[src/rtl/spart_tx_if.sv]
// Driver-side parallel bus of the SPART transmitter: write strobe, byte,
// buffer-ready status and the sticky overrun flag.
interface spart_tx_if;
  logic       write;
  logic [7:0] tx_data;
  logic       tbr;
  logic       tx_overrun;

  // A write is taken on a clk edge where write=1 and tbr=1. A write while
  // tbr=0 is dropped and sets tx_overrun. There is no back-pressure beyond tbr.
  modport master (
    output write,
    output tx_data,
    input  tbr,
    input  tx_overrun
  );

  modport slave (
    input  write,
    input  tx_data,
    output tbr,
    output tx_overrun
  );
endinterface

[src/rtl/spart_tx.sv]
// SPART serial transmitter: one-byte holding register feeding an 8N1 shifter
// paced by tx_enable. Define SPART_TX_PARITY_EN for an even-parity bit (8E1).
module spart_tx #(
  parameter int OVERSAMPLE = 16
) (
  input  logic       clk,
  input  logic       rst,
  input  logic       tx_enable,
  spart_tx_if.slave  bus,
  output logic       txd,
  output logic       tx_busy,
  output logic [2:0] dbg_state
);

`ifdef SPART_TX_PARITY_EN
  typedef enum logic [2:0] {
    ST_IDLE   = 3'd0,
    ST_START  = 3'd1,
    ST_DATA   = 3'd2,
    ST_PARITY = 3'd3,
    ST_STOP   = 3'd4
  } state_t;
`else
  typedef enum logic [2:0] {
    ST_IDLE  = 3'd0,
    ST_START = 3'd1,
    ST_DATA  = 3'd2,
    ST_STOP  = 3'd4
  } state_t;
`endif

  localparam logic [3:0] TICK_LAST = 4'(OVERSAMPLE - 1);

  state_t     state, state_d;
  logic [7:0] hold;
  logic       hold_full, hold_full_d;
  logic [7:0] shift, shift_d;
  logic [3:0] tick, tick_d;
  logic [2:0] bidx, bidx_d;
  logic       txd_q, txd_d;
  logic       overrun_q;
  logic       transfer;
  logic       bit_end;
  logic       accept;
`ifdef SPART_TX_PARITY_EN
  logic       par_q, par_d;
`endif

  assign bit_end = tx_enable && (tick == TICK_LAST);
  assign accept  = bus.write && !hold_full;

  always_comb begin
    state_d  = state;
    tick_d   = tick;
    bidx_d   = bidx;
    shift_d  = shift;
    transfer = 1'b0;

    // The tick counter only advances on baud ticks and wraps at bit end.
    if (state != ST_IDLE && tx_enable) begin
      tick_d = bit_end ? 4'd0 : tick + 4'd1;
    end

    case (state)
      ST_IDLE: begin
        if (hold_full) begin
          transfer = 1'b1;
          state_d  = ST_START;
          tick_d   = 4'd0;
          bidx_d   = 3'd0;
        end
      end
      ST_START: begin
        if (bit_end) state_d = ST_DATA;
      end
      ST_DATA: begin
        if (bit_end) begin
          shift_d = {1'b0, shift[7:1]};
          bidx_d  = bidx + 3'd1;
          if (bidx == 3'd7) begin
`ifdef SPART_TX_PARITY_EN
            state_d = ST_PARITY;
`else
            state_d = ST_STOP;
`endif
          end
        end
      end
`ifdef SPART_TX_PARITY_EN
      ST_PARITY: begin
        if (bit_end) state_d = ST_STOP;
      end
`endif
      ST_STOP: begin
        if (bit_end) begin
          // A byte already waiting starts immediately, with no idle gap.
          if (hold_full) begin
            transfer = 1'b1;
            state_d  = ST_START;
            bidx_d   = 3'd0;
          end else begin
            state_d = ST_IDLE;
          end
        end
      end
      default: state_d = ST_IDLE;
    endcase

    if (transfer) shift_d = hold;
  end

  always_comb begin
    hold_full_d = hold_full;
    if (transfer)    hold_full_d = 1'b0;
    else if (accept) hold_full_d = 1'b1;
  end

`ifdef SPART_TX_PARITY_EN
  assign par_d = transfer ? ^hold : par_q;
`endif

  // txd is registered from the next state so the line moves on the same
  // edge as the state change and never sees a combinational input path.
  always_comb begin
    txd_d = 1'b1;
    case (state_d)
      ST_START:  txd_d = 1'b0;
      ST_DATA:   txd_d = shift_d[0];
`ifdef SPART_TX_PARITY_EN
      ST_PARITY: txd_d = par_d;
`endif
      default:   txd_d = 1'b1;
    endcase
  end

  always_ff @(posedge clk or posedge rst) begin
    if (rst) begin
      state     <= ST_IDLE;
      hold      <= 8'h00;
      hold_full <= 1'b0;
      shift     <= 8'h00;
      tick      <= 4'd0;
      bidx      <= 3'd0;
      txd_q     <= 1'b1;
      overrun_q <= 1'b0;
    end else begin
      state     <= state_d;
      hold_full <= hold_full_d;
      shift     <= shift_d;
      tick      <= tick_d;
      bidx      <= bidx_d;
      txd_q     <= txd_d;
      if (accept) hold <= bus.tx_data;
      if (bus.write && hold_full) overrun_q <= 1'b1;
    end
  end

`ifdef SPART_TX_PARITY_EN
  always_ff @(posedge clk or posedge rst) begin
    if (rst) par_q <= 1'b0;
    else     par_q <= par_d;
  end
`endif

  assign txd            = txd_q;
  assign tx_busy        = (state != ST_IDLE);
  assign bus.tbr        = !hold_full;
  assign bus.tx_overrun = overrun_q;
  assign dbg_state      = state;

endmodule

[src/flat_wrapper.sv]
// flat-port wrapper written by rule: the top's interface ports become plain ports
module spart_tx_flat 
#(
  parameter int OVERSAMPLE = 16
)
  (clk, rst, tx_enable, txd, tx_busy, dbg_state, bus_write, bus_tx_data, bus_tbr, bus_tx_overrun);
  spart_tx_if bus_i ();
  input  logic clk;
  input  logic rst;
  input  logic tx_enable;
  output logic txd;
  output logic tx_busy;
  output logic [2:0] dbg_state;
  input wire logic [$bits(bus_i.write)-1:0] bus_write;
  input wire logic [$bits(bus_i.tx_data)-1:0] bus_tx_data;
  output wire logic [$bits(bus_i.tbr)-1:0] bus_tbr;
  output wire logic [$bits(bus_i.tx_overrun)-1:0] bus_tx_overrun;
  assign bus_i.write = bus_write;
  assign bus_i.tx_data = bus_tx_data;
  assign bus_tbr = bus_i.tbr;
  assign bus_tx_overrun = bus_i.tx_overrun;
  spart_tx #(.OVERSAMPLE(OVERSAMPLE)) u_core (.clk(clk), .rst(rst), .tx_enable(tx_enable), .bus(bus_i), .txd(txd), .tx_busy(tx_busy), .dbg_state(dbg_state));
endmodule
[config.mk]
export PLATFORM = ihp-sg13g2
export DESIGN_NAME = spart_tx_flat
export DESIGN_NICKNAME = d
export VERILOG_FILES = /design/src/rtl/spart_tx_if.sv /design/src/rtl/spart_tx.sv /design/src/flat_wrapper.sv
export SDC_FILE = /design/constraint.sdc
export NUM_CORES = 1
export LEC_CHECK = 0
export BUFFER_PORTS_ARGS = -buffer_cell sg13g2_buf_2
export CORE_UTILIZATION = 50
export CTS_CLUSTER_DIAMETER = 50
export DETAILED_ROUTE_END_ITERATION = 12
export GPL_TIMING_DRIVEN = 0
export PLACE_DENSITY = 0.73
export SLEW_MARGIN = 20
export SYNTH_ARGS = -nofsm -noshare
export SYNTH_HDL_FRONTEND = slang
export SYNTH_SLANG_ARGS = --single-unit
export TNS_END_PERCENT = 30
[constraint.sdc]
create_clock -name clk -period 2.2 [get_ports clk]
set_input_delay 0.44 -clock clk [delete_from_list [all_inputs] [get_ports clk]]
set_output_delay 0.44 -clock clk [all_outputs]
set_load 0.05 [all_outputs]
==> flow_metrics.env, run 1 <==
export IMPL_antennaDiodeCount=0
export IMPL_clock_tree_from_tritoncts="built"
export IMPL_ir_worst_vdd_v=0.00358
export IMPL_finalCriticalPeriod_ns=1.65
export IMPL_floorplan_initialDensity_pct=51.9
export IMPL_run_status="finished, final reports clean"
export IMPL_grt_setup_unrepaired="no"
export IMPL_synth_warnings=1
export IMPL_drc=0
export IMPL_totalWireLength_um=3970
export IMPL_vias_per_cell=5.99
export IMPL_yosys_cell_count_top_type="sg13g2_dfrbpq_1"
export IMPL_leakagePower_uw=0.134
export IMPL_synth_seq_area_share_pct=57.8
export IMPL_pins_over_their_fanout_limit=0
export IMPL_dominantRegCellSynth="sg13g2_dfrbpq_1"
export IMPL_fmax_mhz=606
export IMPL_r2r_worst_path_cells=7
export IMPL_htree_num_levels=3
export IMPL_postCtsSetupRepairBufs=0
export IMPL_fillerInstances=255
export IMPL_post_drt_wl_per_cell_um=22.0
export IMPL_die_width_um=105
export IMPL_crit_path_start_kind="primary input"
export IMPL_cts_buffer_depth=2
export IMPL_ys_top_cells_by_area="sg13g2_dfrbpq_1, sg13g2_o21ai_1, sg13g2_nand2_1"
export IMPL_ioPinCount=19
export IMPL_synth_seq_cells=29
export IMPL_cts_root_buf="sg13g2_buf_4"
export IMPL_synth_common_cells="sg13g2_dfrbpq_1, sg13g2_o21ai_1, sg13g2_nand2_1, sg13g2_inv_1, sg13g2_a21o_1"
export IMPL_synth_net_count=153
export IMPL_gpl_final_weighted_congestion=0.474
export IMPL_timing_hold_violations_final=0
export IMPL_detailedRoute_firstIterationViolations=63
export IMPL_final_core_utilization_pct=59.8
export IMPL_share_of_layout_cells_above_drive_strength_1_pct=16.7
export IMPL_fin_worst_skew_ns=0.00689
export IMPL_placement_rows=18
export IMPL_final_nets=191
export IMPL_clkSinkCount=29
export IMPL_numPortBuffers=18
export IMPL_worstSkewPairLatency_ns=0.21
export IMPL_fp_dieArea_um2=11100
export IMPL_route_metal3_wl_um=1700
export IMPL_cp_arrival_ns=1.75
export IMPL_area_growth_syn_to_layout_pct=15.3
export IMPL_synth_distinct_cells=24
export IMPL_cts_buffers_inserted=9
export IMPL_hold_fix_buffers_at_cts=0
export IMPL_route_vias_total=1078
export IMPL_grt_pass1_vias=1140
export IMPL_post_synth_top_area_cell="sg13g2_dfrbpq_1"
export IMPL_grt_pass1_wl_um=6670
export IMPL_n_tap_cell=0
export IMPL_chipHeight_um=105
export IMPL_worst_slew_margin_rel_pct=86.4
export IMPL_clk_slew_on_worst_s_h_paths_ns=0.04
export IMPL_timing_critical_path_required_ns=2.30
export IMPL_grt_overflow=0
export IMPL_synth_area_per_cell_um2=17.4
export IMPL_coreArea_um2=4740
export IMPL_synth_area_um2=2460
export IMPL_detailroute_wirelength_metal4_um=139
export IMPL_antenna_found_initial=0
export IMPL_drv_cap=0
export IMPL_finalCritPeriodShare_pct=75.1
export IMPL_slew_viol_final=0
export IMPL_hold_depth=1
export IMPL_timing_final_setup_violations=0
export IMPL_dp_final_hpwl_um=3030
export IMPL_worstPathMaxFanout=8
export IMPL_hp_class="flop to flop"
export IMPL_gr_usage_all_layers_pct=5.69
export IMPL_totalNegativeSetupSlack_ns=0
export IMPL_power_per_cell_area_nw_per_um2=546
export IMPL_drt_antenna_violating_nets=0
export IMPL_netlist_area_leader_share_pct=57.8
export IMPL_synth_cells=141
export IMPL_largest_net_degree_at_the_start_of_global_routing=9
export IMPL_worstMarginPinSlew_ns=0.340
export IMPL_post_cts_resized=0
export IMPL_detailedRoute_firstPassIterationCount=4
export IMPL_worst_setup_path_type="primary input to flop"
export IMPL_metal2Wirelength_um=2130
export IMPL_critPathCaptureType="flop"
==> flip-flops by register name (all words and copies together), names as in the netlist <==
register,flops
u_core.bus.tx_overrun,1
u_core.bidx,3
u_core.txd,1
u_core.dbg_state,3
u_core.hold,8
u_core.hold_full,1
u_core.shift,8
u_core.tick,4
==> cells in the final DEF, fill, tap and decap left out <==
cell,count
sg13g2_a21o_1,10
sg13g2_a21oi_1,3
sg13g2_a22oi_1,1
sg13g2_and3_1,1
sg13g2_buf_1,11
sg13g2_buf_2,19
sg13g2_buf_4,10
sg13g2_dfrbpq_1,29
sg13g2_inv_1,19
sg13g2_mux2_1,6
sg13g2_nand2_1,18
sg13g2_nand2b_1,4
sg13g2_nand3_1,4
sg13g2_nand3b_1,1
sg13g2_nand4_1,1
sg13g2_nor2_1,9
sg13g2_nor2b_1,2
sg13g2_nor3_1,3
sg13g2_nor4_1,1
sg13g2_nor4_2,1
sg13g2_o21ai_1,23
sg13g2_or2_1,2
sg13g2_or4_1,1
sg13g2_xor2_1,1
==> power by group <==
group / total (µW) / switching, µW / internal (µW)
combinational: 241 / 124 / 117
sequential: 1020 / 60.3 / 963
clock: 282 / 129 / 153
==> per-layer routing <==
metal | GRT usage [%] | up-vias | share of wire, %
Metal4 | 0 | 0 | 3.5
Metal1 | - | 573 | -
Metal3 | 8.68 | 38 | 43
Metal2 | 14.9 | 467 | 54
Metal5 | 0 | - | 0
==> stage by stage <==
step | total power (µW) | instances | worst slack [ns] | cell area, µm² | hold WS, ns
floorplan | 1200 | 141 | 0.760 | 2460 | 0.271
global placement | 1260 | 159 | 0.443 | 2620 | 0.271
detailed placement | 1270 | 168 | 0.325 | 2690 | 0.277
CTS | 1550 | 180 | 0.551 | 2830 | 0.289
global route | 1610 | 180 | 0.408 | 2830 | 0.307
finish | 1550 | 180 | 0.549 | 2830 | 0.286
==> critical path, cell delays in order <==
cell,delay [ns]
sg13g2_buf_2,0.08
sg13g2_nand4_1,0.29
sg13g2_o21ai_1,0.30
sg13g2_nand3_1,0.15
sg13g2_buf_2,0.11
sg13g2_buf_1,0.16
sg13g2_o21ai_1,0.13
sg13g2_a21o_1,0.09
==> kinds of logic after synthesis <==
family	count (synthesis)	synth area share, %
DFF	29	57.8
muxes	6	4.43
buffers and inverters	20	5.09
and+or+nand+nor	48	16.9
xor gates and xnor gates	1	0.590
AOI/OAI and AO/OA	37	15.2
==> worst paths after layout <==
kind,endpoint,start,slack (ns)
min in group asynchronous,u_core.shift[2]$_DFFE_PP0P_,rst,0.59
hold reg to reg,u_core.bus.tx_overrun$_DFFE_PP0P_,u_core.bus.tx_overrun$_DFFE_PP0P_,0.29
setup reg to reg,u_core.shift[1]$_DFFE_PP0P_,u_core.tick[2]$_DFF_PP0_,0.60
setup / recovery,u_core.shift[1]$_DFFE_PP0P_,tx_enable,0.55
hold / removal,u_core.bus.tx_overrun$_DFFE_PP0P_,u_core.bus.tx_overrun$_DFFE_PP0P_,0.29
max in group asynchronous,u_core.hold[5]$_DFFE_PP0P_,rst,1.06
==> cell type report <==
| type | count | area, µm² | area share, % |
|---|---|---|---|
| clock inverter | 3 | 16.3 | 0.576 |
| clock buffer | 9 | 131 | 4.61 |
| multi-input combinational | 92 | 913 | 32.2 |
| buffer | 4 | 38.1 | 1.34 |
| timing repair buffer | 27 | 229 | 8.07 |
| inverter | 16 | 87.1 | 3.07 |
| sequential | 29 | 1420 | 50.1 |
No activity file was read; power rests on OpenSTA's default activity.
==> inputs of run 2 (changes only) <==
--- a/config.mk
+++ b/config.mk
@@ -10,7 +10,7 @@
 export CTS_CLUSTER_DIAMETER = 50
 export DETAILED_ROUTE_END_ITERATION = 12
 export GPL_TIMING_DRIVEN = 0
-export PLACE_DENSITY = 0.73
+export PLACE_DENSITY = 0.76
 export SLEW_MARGIN = 20
 export SYNTH_ARGS = -nofsm -noshare
 export SYNTH_HDL_FRONTEND = slang
==> constraint.sdc (replaced) <==
create_clock -name clk -period 1.43 [get_ports clk]
set_input_delay 0.286 -clock clk [delete_from_list [all_inputs] [get_ports clk]]
set_output_delay 0.286 -clock clk [all_outputs]
set_load 0.05 [all_outputs]
==> run 2 against run 1 <==
Final area grew 1.1%. Core utilization grew 0.65 points. Clock power grew 51%. Combinational power grew 56%. Die area is the same. Largest power group unchanged.
==> flow_metrics.env, run 2 (same netlist as run 1, synthesis figures left out) <==
export IMPL_run_status="finished, final reports clean"
export IMPL_ioPinCount=19
export IMPL_fp_dieArea_um2=11100
export IMPL_clkSinkCount=29
export IMPL_ir_worst_vdd_v=0.00812
export IMPL_cts_buffer_depth=2
export IMPL_pins_over_their_fanout_limit=0
export IMPL_gpl_final_weighted_congestion=0.480
export IMPL_crit_chain="nand4_1 -> o21ai_1 -> nand3_1 -> buf_2 -> buf_1 -> o21ai_1 -> a21o_1"
export IMPL_worstPathMaxFanout=8
export IMPL_largest_registers="u_core.hold x8, u_core.shift x8, u_core.tick x4"
export IMPL_totalNegativeSetupSlack_ns=0
export IMPL_detailedRoute_firstIterationViolations=97
export IMPL_total_switching_power_uw=482
export IMPL_largest_net_degree_at_the_start_of_global_routing=9
export IMPL_worst_setup_path_type="flop to flop"
export IMPL_htree_num_levels=3
export IMPL_floorplan_initialDensity_pct=51.9
export IMPL_power_per_cell_area_nw_per_um2=831
export IMPL_part_of_the_power_in_registers_pct=66.3
export IMPL_internal_power_uw=1900
export IMPL_grt_pass1_vias=1138
export IMPL_antenna_found_initial=0
export IMPL_cts_buffers_inserted=9
export IMPL_drv_cap=0
export IMPL_clock_tree_from_tritoncts="built"
export IMPL_die_width_um=105
export IMPL_route_vias_total=1109
export IMPL_timing_hold_violations_final=0
export IMPL_crit_path_start_kind="flop"
export IMPL_grt_overflow=0
export IMPL_dp_final_hpwl_um=2950
export IMPL_coreArea_um2=4740
export IMPL_worstMarginPinSlew_ns=0.227
export IMPL_numPortBuffers=18
export IMPL_holdWs_ns=0.234
export IMPL_drt_antenna_violating_nets=0
export IMPL_timing_final_setup_violations=0
export IMPL_clk_slew_on_worst_s_h_paths_ns=0.04
export IMPL_post_drt_wl_per_cell_um=21.7
export IMPL_timing_critical_path_required_ns=1.53
export IMPL_share_of_layout_cells_above_drive_strength_1_pct=17.5
export IMPL_post_place_cells=167
export IMPL_drc=0
export IMPL_vias_per_cell=6.06
export IMPL_instances_no_fill=183
export IMPL_cts_root_buf="sg13g2_buf_4"
export IMPL_max_stage_delay_ns=0.24
export IMPL_slew_viol_final=0
export IMPL_gr_usage_all_layers_pct=5.70
export IMPL_hold_depth=3
export IMPL_placement_rows=18
export IMPL_critPathCaptureType="flop"
export IMPL_chipHeight_um=105
export IMPL_finalCritPeriodShare_pct=94.9
export IMPL_crit_path_top_delay_cell="sg13g2_o21ai_1"
export IMPL_finalCriticalPeriod_ns=1.36
export IMPL_cp_arrival_ns=1.45
export IMPL_p_comb_share_pct=15.8
export IMPL_worstSkewPairLatency_ns=0.21
export IMPL_holdCritStartpoint="bus_tx_data[1]"
export IMPL_worst_slew_margin_rel_pct=91.0
export IMPL_n_tap_cell=0
export IMPL_grt_pass1_wl_um=6700
export IMPL_antennaDiodeCount=0
export IMPL_r2r_worst_path_cells=7
export IMPL_switching_share_pct=20.2
export IMPL_hp_class="primary input to flop"
export IMPL_clock_power_share_pct=17.9
export IMPL_fin_worst_skew_ns=0.00521
export IMPL_final_nets=194
export IMPL_layout_cells_most_common_list="sg13g2_dfrbpq_1, sg13g2_o21ai_1, sg13g2_buf_2"
export IMPL_cp_most_frequent_cell="sg13g2_o21ai_1"
export IMPL_layout_cells_most_common="sg13g2_dfrbpq_1"
export IMPL_r2r_start="u_core.tick[1]$_DFF_PP0_"
export IMPL_fmax_mhz=737
export IMPL_totalWireLength_um=3980
export IMPL_leakagePower_uw=0.130
export IMPL_timing_critical_path_from="u_core.tick[1]$_DFF_PP0_"
export IMPL_area_growth_syn_to_layout_pct=16.5
export IMPL_detailedRoute_firstPassIterationCount=4
run 2: through the flow:
step	util [%]	power (µW)	setup WS, ns	area [µm²]
after global placement	55.4	1930	-0.169	2620
after global routing	60.5	2500	-0.0178	2860
after detailed placement	56.6	1960	-0.240	2680
after CTS	60.0	2400	0.0383	2840
after floorplan	-	1850	0.112	2460
final	60.5	2380	0.0731	2860
run 2: power by group through the flow:
| stage | Clock (µW) | Sequential (µW) | Combinational (µW) |
|---|---|---|---|
| finish | 426 | 1580 | 377 |
| global route | 472 | 1600 | 421 |
| CTS | 439 | 1580 | 376 |
| detailed placement | 0 | 1590 | 372 |
| global placement | 0 | 1580 | 346 |
| floorplan | 0 | 1570 | 282 |
run 2: cell type report:
type / instances / area, µm²
buffer: 4 / 38.1
clock buffer: 9 / 131
fill: 257 / 1870
timing repair buffer: 30 / 252
sequential: 29 / 1420
inverter: 16 / 87.1
multi-input combinational: 92 / 920
clock inverter: 3 / 16.3
run 2: per-layer routing:
layer	wire [µm]	GRT usage, %	part of all wire (%)
Metal2	2250	16.4	57
Metal3	1610	7.62	40
Metal4	113	0	2.8
Metal5	0	0	0
run 2: path summary, 6_finish.rpt:
path | to | slack, ns
worst min-delay path | u_core.hold[1]$_DFFE_PP0P_ | 0.23
worst max register to register | u_core.shift[5]$_DFFE_PP0P_ | 0.07
max in group asynchronous | u_core.bus.tx_overrun$_DFFE_PP0P_ | 0.60
worst max-delay path | u_core.shift[5]$_DFFE_PP0P_ | 0.07
worst min register to register | u_core.bus.tx_overrun$_DFFE_PP0P_ | 0.29
min in group asynchronous | u_core.shift[6]$_DFFE_PP0P_ | 0.50
run 2: critical path, delay by kind of cell, from the launching register on:
family,cells,cell delay [ns]
DFF,1,0.22
AOI/OAI and AO/OA,3,0.45
buffers and inverters,2,0.26
and+or+nand+nor,2,0.31
run 2: what timing repair did:
action | in CTS | in global routing
pin swaps | 1 | 1
setup buffers | 2 | 2
gates resized for setup | 0 | 2
hold buffers | 0 | 0
setup endpoints to repair | 11 | 8
==> inputs of run 3 (changes only) <==
--- a/config.mk
+++ b/config.mk
@@ -5,6 +5,7 @@
 export SDC_FILE = /design/constraint.sdc
 export NUM_CORES = 1
 export LEC_CHECK = 0
+export ABC_AREA = 1
 export BUFFER_PORTS_ARGS = -buffer_cell sg13g2_buf_2
 export CORE_UTILIZATION = 50
 export CTS_CLUSTER_DIAMETER = 50
==> run 3 against run 2 <==
Die area shrank 2.3%. Setup slack better by 0.092 ns. Worst hold slack gained 0.012 ns. Area after synthesis fell by 3.4%.
==> flow_metrics.env, run 3 <==
export IMPL_finalCriticalPeriod_ns=1.27
export IMPL_htree_num_levels=3
export IMPL_holdCritStartpoint="bus_tx_data[0]"
export IMPL_grt_setup_unrepaired="no"
export IMPL_numPortBuffers=18
export IMPL_vias_per_cell=5.71
export IMPL_grt_pass1_vias=1073
export IMPL_floorplan_initialDensity_pct=53.8
export IMPL_power_per_cell_area_nw_per_um2=919
export IMPL_hold_fix_buffers_at_cts=0
export IMPL_worstMarginPinSlew_ns=0.229
export IMPL_totalWireLength_um=3740
export IMPL_synth_area_per_cell_um2=17.3
export IMPL_detailedRoute_firstPassIterationCount=4
export IMPL_finalCritPeriodShare_pct=88.5
export IMPL_grt_overflow=0
export IMPL_ioPinCount=19
export IMPL_worst_path_dominant_cell_family="simple AND/OR/NAND/NOR gates"
export IMPL_dominantRegCellSynth="sg13g2_dfrbpq_1"
export IMPL_crit_path_top_delay_cell="sg13g2_dfrbpq_1"
export IMPL_synth_cells=137
export IMPL_worstPathMaxFanout=8
export IMPL_timing_hold_violations_final=0
export IMPL_detailedRoute_firstIterationViolations=38
export IMPL_ys_top_cells_by_area="sg13g2_dfrbpq_1, sg13g2_mux2_1, sg13g2_nand2_1"
export IMPL_netlist_area_leader_share_pct=59.8
export IMPL_dp_final_hpwl_um=2840
export IMPL_cts_buffers_inserted=9
export IMPL_fp_dieArea_um2=10800
export IMPL_drt_antenna_violating_nets=0
export IMPL_cts_root_buf="sg13g2_buf_2"
export IMPL_route_vias_total=1017
export IMPL_grt_pass1_wl_um=6280
export IMPL_grt_util_metal3_pct=8.41
export IMPL_post_synth_top_area_cell="sg13g2_dfrbpq_1"
export IMPL_drv_cap=0
export IMPL_crit_chain="nand3_1 -> nor2_2 -> nand2_1 -> buf_2 -> buf_1 -> nand2_2 -> buf_2 -> nand3b_1 -> nand2_1"
export IMPL_critPathCaptureType="flop"
export IMPL_path_buf_inv=3
export IMPL_metal2_track_utilization_from_global_routing_pct=14.0
export IMPL_layout_cells_most_common_list="sg13g2_buf_2, sg13g2_dfrbpq_1, sg13g2_inv_1"
export IMPL_timing_critical_path_from="u_core.tick[0]$_DFF_PP0_"
export IMPL_final_nets=189
export IMPL_r2r_start="u_core.tick[0]$_DFF_PP0_"
export IMPL_worstSkewPairLatency_ns=0.23
export IMPL_gpl_final_weighted_congestion=0.455
export IMPL_max_stage_delay_ns=0.22
export IMPL_largest_net_degree_at_the_start_of_global_routing=9
export IMPL_fmax_mhz=790
export IMPL_use_metal4_pct=0.135
export IMPL_synth_net_count=149
export IMPL_die_width_um=104
export IMPL_slew_viol_final=0
export IMPL_post_drt_wl_per_cell_um=21.0
export IMPL_cp_arrival_ns=1.37
export IMPL_leakagePower_uw=0.119
export IMPL_cts_buffer_depth=2
export IMPL_coreArea_um2=4410
export IMPL_reg2reg_slack_ns=0.16
export IMPL_antenna_found_initial=0
export IMPL_timing_final_setup_violations=0
export IMPL_ir_worst_vdd_v=0.00484
export IMPL_share_of_layout_cells_above_drive_strength_1_pct=21.9
export IMPL_synth_seq_cells=29
export IMPL_metal2Wirelength_um=2040
export IMPL_area_growth_syn_to_layout_pct=14.4
export IMPL_run_status="finished, final reports clean"
export IMPL_holdWs_ns=0.246
export IMPL_busiest_layer="Metal2"
export IMPL_route_metal3_wl_um=1620
export IMPL_crit_path_start_kind="flop"
export IMPL_worst_slew_margin_rel_pct=90.9
export IMPL_drc=0
export IMPL_chipHeight_um=104
export IMPL_yosys_cell_count_top_type="sg13g2_dfrbpq_1"
export IMPL_fin_worst_skew_ns=0.00891
export IMPL_synth_area_um2=2380
export IMPL_gr_usage_all_layers_pct=5.46
export IMPL_worst_setup_path_type="flop to flop"
export IMPL_n_tap_cell=0
export IMPL_synth_seq_area_share_pct=59.8
export IMPL_totalNegativeSetupSlack_ns=0
export IMPL_hp_class="primary input to flop"
export IMPL_placement_rows=17
export IMPL_synth_common_cells="sg13g2_dfrbpq_1, sg13g2_inv_1, sg13g2_nand2_1, sg13g2_nor2_1, sg13g2_o21ai_1"
export IMPL_antennaDiodeCount=0
export IMPL_synth_warnings=1
export IMPL_clk_slew_on_worst_s_h_paths_ns=0.05
export IMPL_detailroute_wirelength_metal4_um=73
export IMPL_clock_tree_from_tritoncts="built"
export IMPL_clkSinkCount=29
export IMPL_pins_over_their_fanout_limit=0
export IMPL_synth_distinct_cells=21
export IMPL_timing_critical_path_required_ns=1.54
export IMPL_largest_registers="u_core.hold x8, u_core.shift x8, u_core.tick x4"
## run 3: path summary, 6_finish.rpt
check | endpoint | cells past startpoint
worst min register to register | u_core.bus.tx_overrun$_DFFE_PP0P_ | 1
worst max-delay path | u_core.bidx[2]$_DFFE_PP0P_ | 9
min in group asynchronous | u_core.tick[2]$_DFF_PP0_ | 3
worst min-delay path | u_core.hold[0]$_DFFE_PP0P_ | 2
worst max register to register | u_core.bidx[2]$_DFFE_PP0P_ | 9
max in group asynchronous | u_core.hold[6]$_DFFE_PP0P_ | 4
## run 3: power by group
| group | switching, µW | total, µW | internal (µW) |
|---|---|---|---|
| Clock | 182 | 312 | 129 |
| Combinational | 346 | 580 | 235 |
| Sequential | 95.6 | 1600 | 1510 |
## run 3: timing repair
action | in CTS | in global routing
resized for setup | 0 | 1
setup endpoints to repair | 0 | 6
setup buffers | 0 | 2
## run 3: cell type report
class | count | area (µm²)
clock inverter | 3 | 16.3
inverter | 22 | 125
sequential | 29 | 1420
multi-input combinational | 84 | 813
timing repair buffer | 29 | 245
clock buffer | 9 | 81.6
buffer | 2 | 16.3
fill | 231 | 1690
## run 3: per-layer routing
layer   part of all wire, %  up-vias
Metal1                    -      546
Metal2                   55      446
Metal3                   43       25
Metal4                  2.0        0
Metal5                    0        -
## run 3: cell families after synthesis
group / after synthesis / share of synthesized area [%]
DFF: 29 / 59.8
and+or+nand+nor: 51 / 18.0
AOI/OAI and AO/OA: 25 / 10.1
muxes: 8 / 6.11
buffers and inverters: 24 / 5.96
## run 3: worst reg2reg max path, stage by stage (launching register included)
cell             delay (ns)
sg13g2_dfrbpq_1        0.22
sg13g2_nand3_1         0.11
sg13g2_nor2_2          0.12
sg13g2_nand2_1         0.09
sg13g2_buf_2           0.10
sg13g2_buf_1           0.15
sg13g2_nand2_2         0.08
sg13g2_buf_2           0.14
sg13g2_nand3b_1        0.10
sg13g2_nand2_1         0.04
## run 3: metrics by stage
step	power, µW	area, µm²	worst slack (ns)	utilization [%]	instances
floorplan	2030	2380	0.233	-	137
global placement	2160	2540	0.215	57.5	155
detailed placement	2200	2600	-0.00786	59.0	164
CTS	2510	2700	0.0639	61.3	176
global route	2630	2720	0.0552	61.6	178
finish	2500	2720	0.165	61.6	178
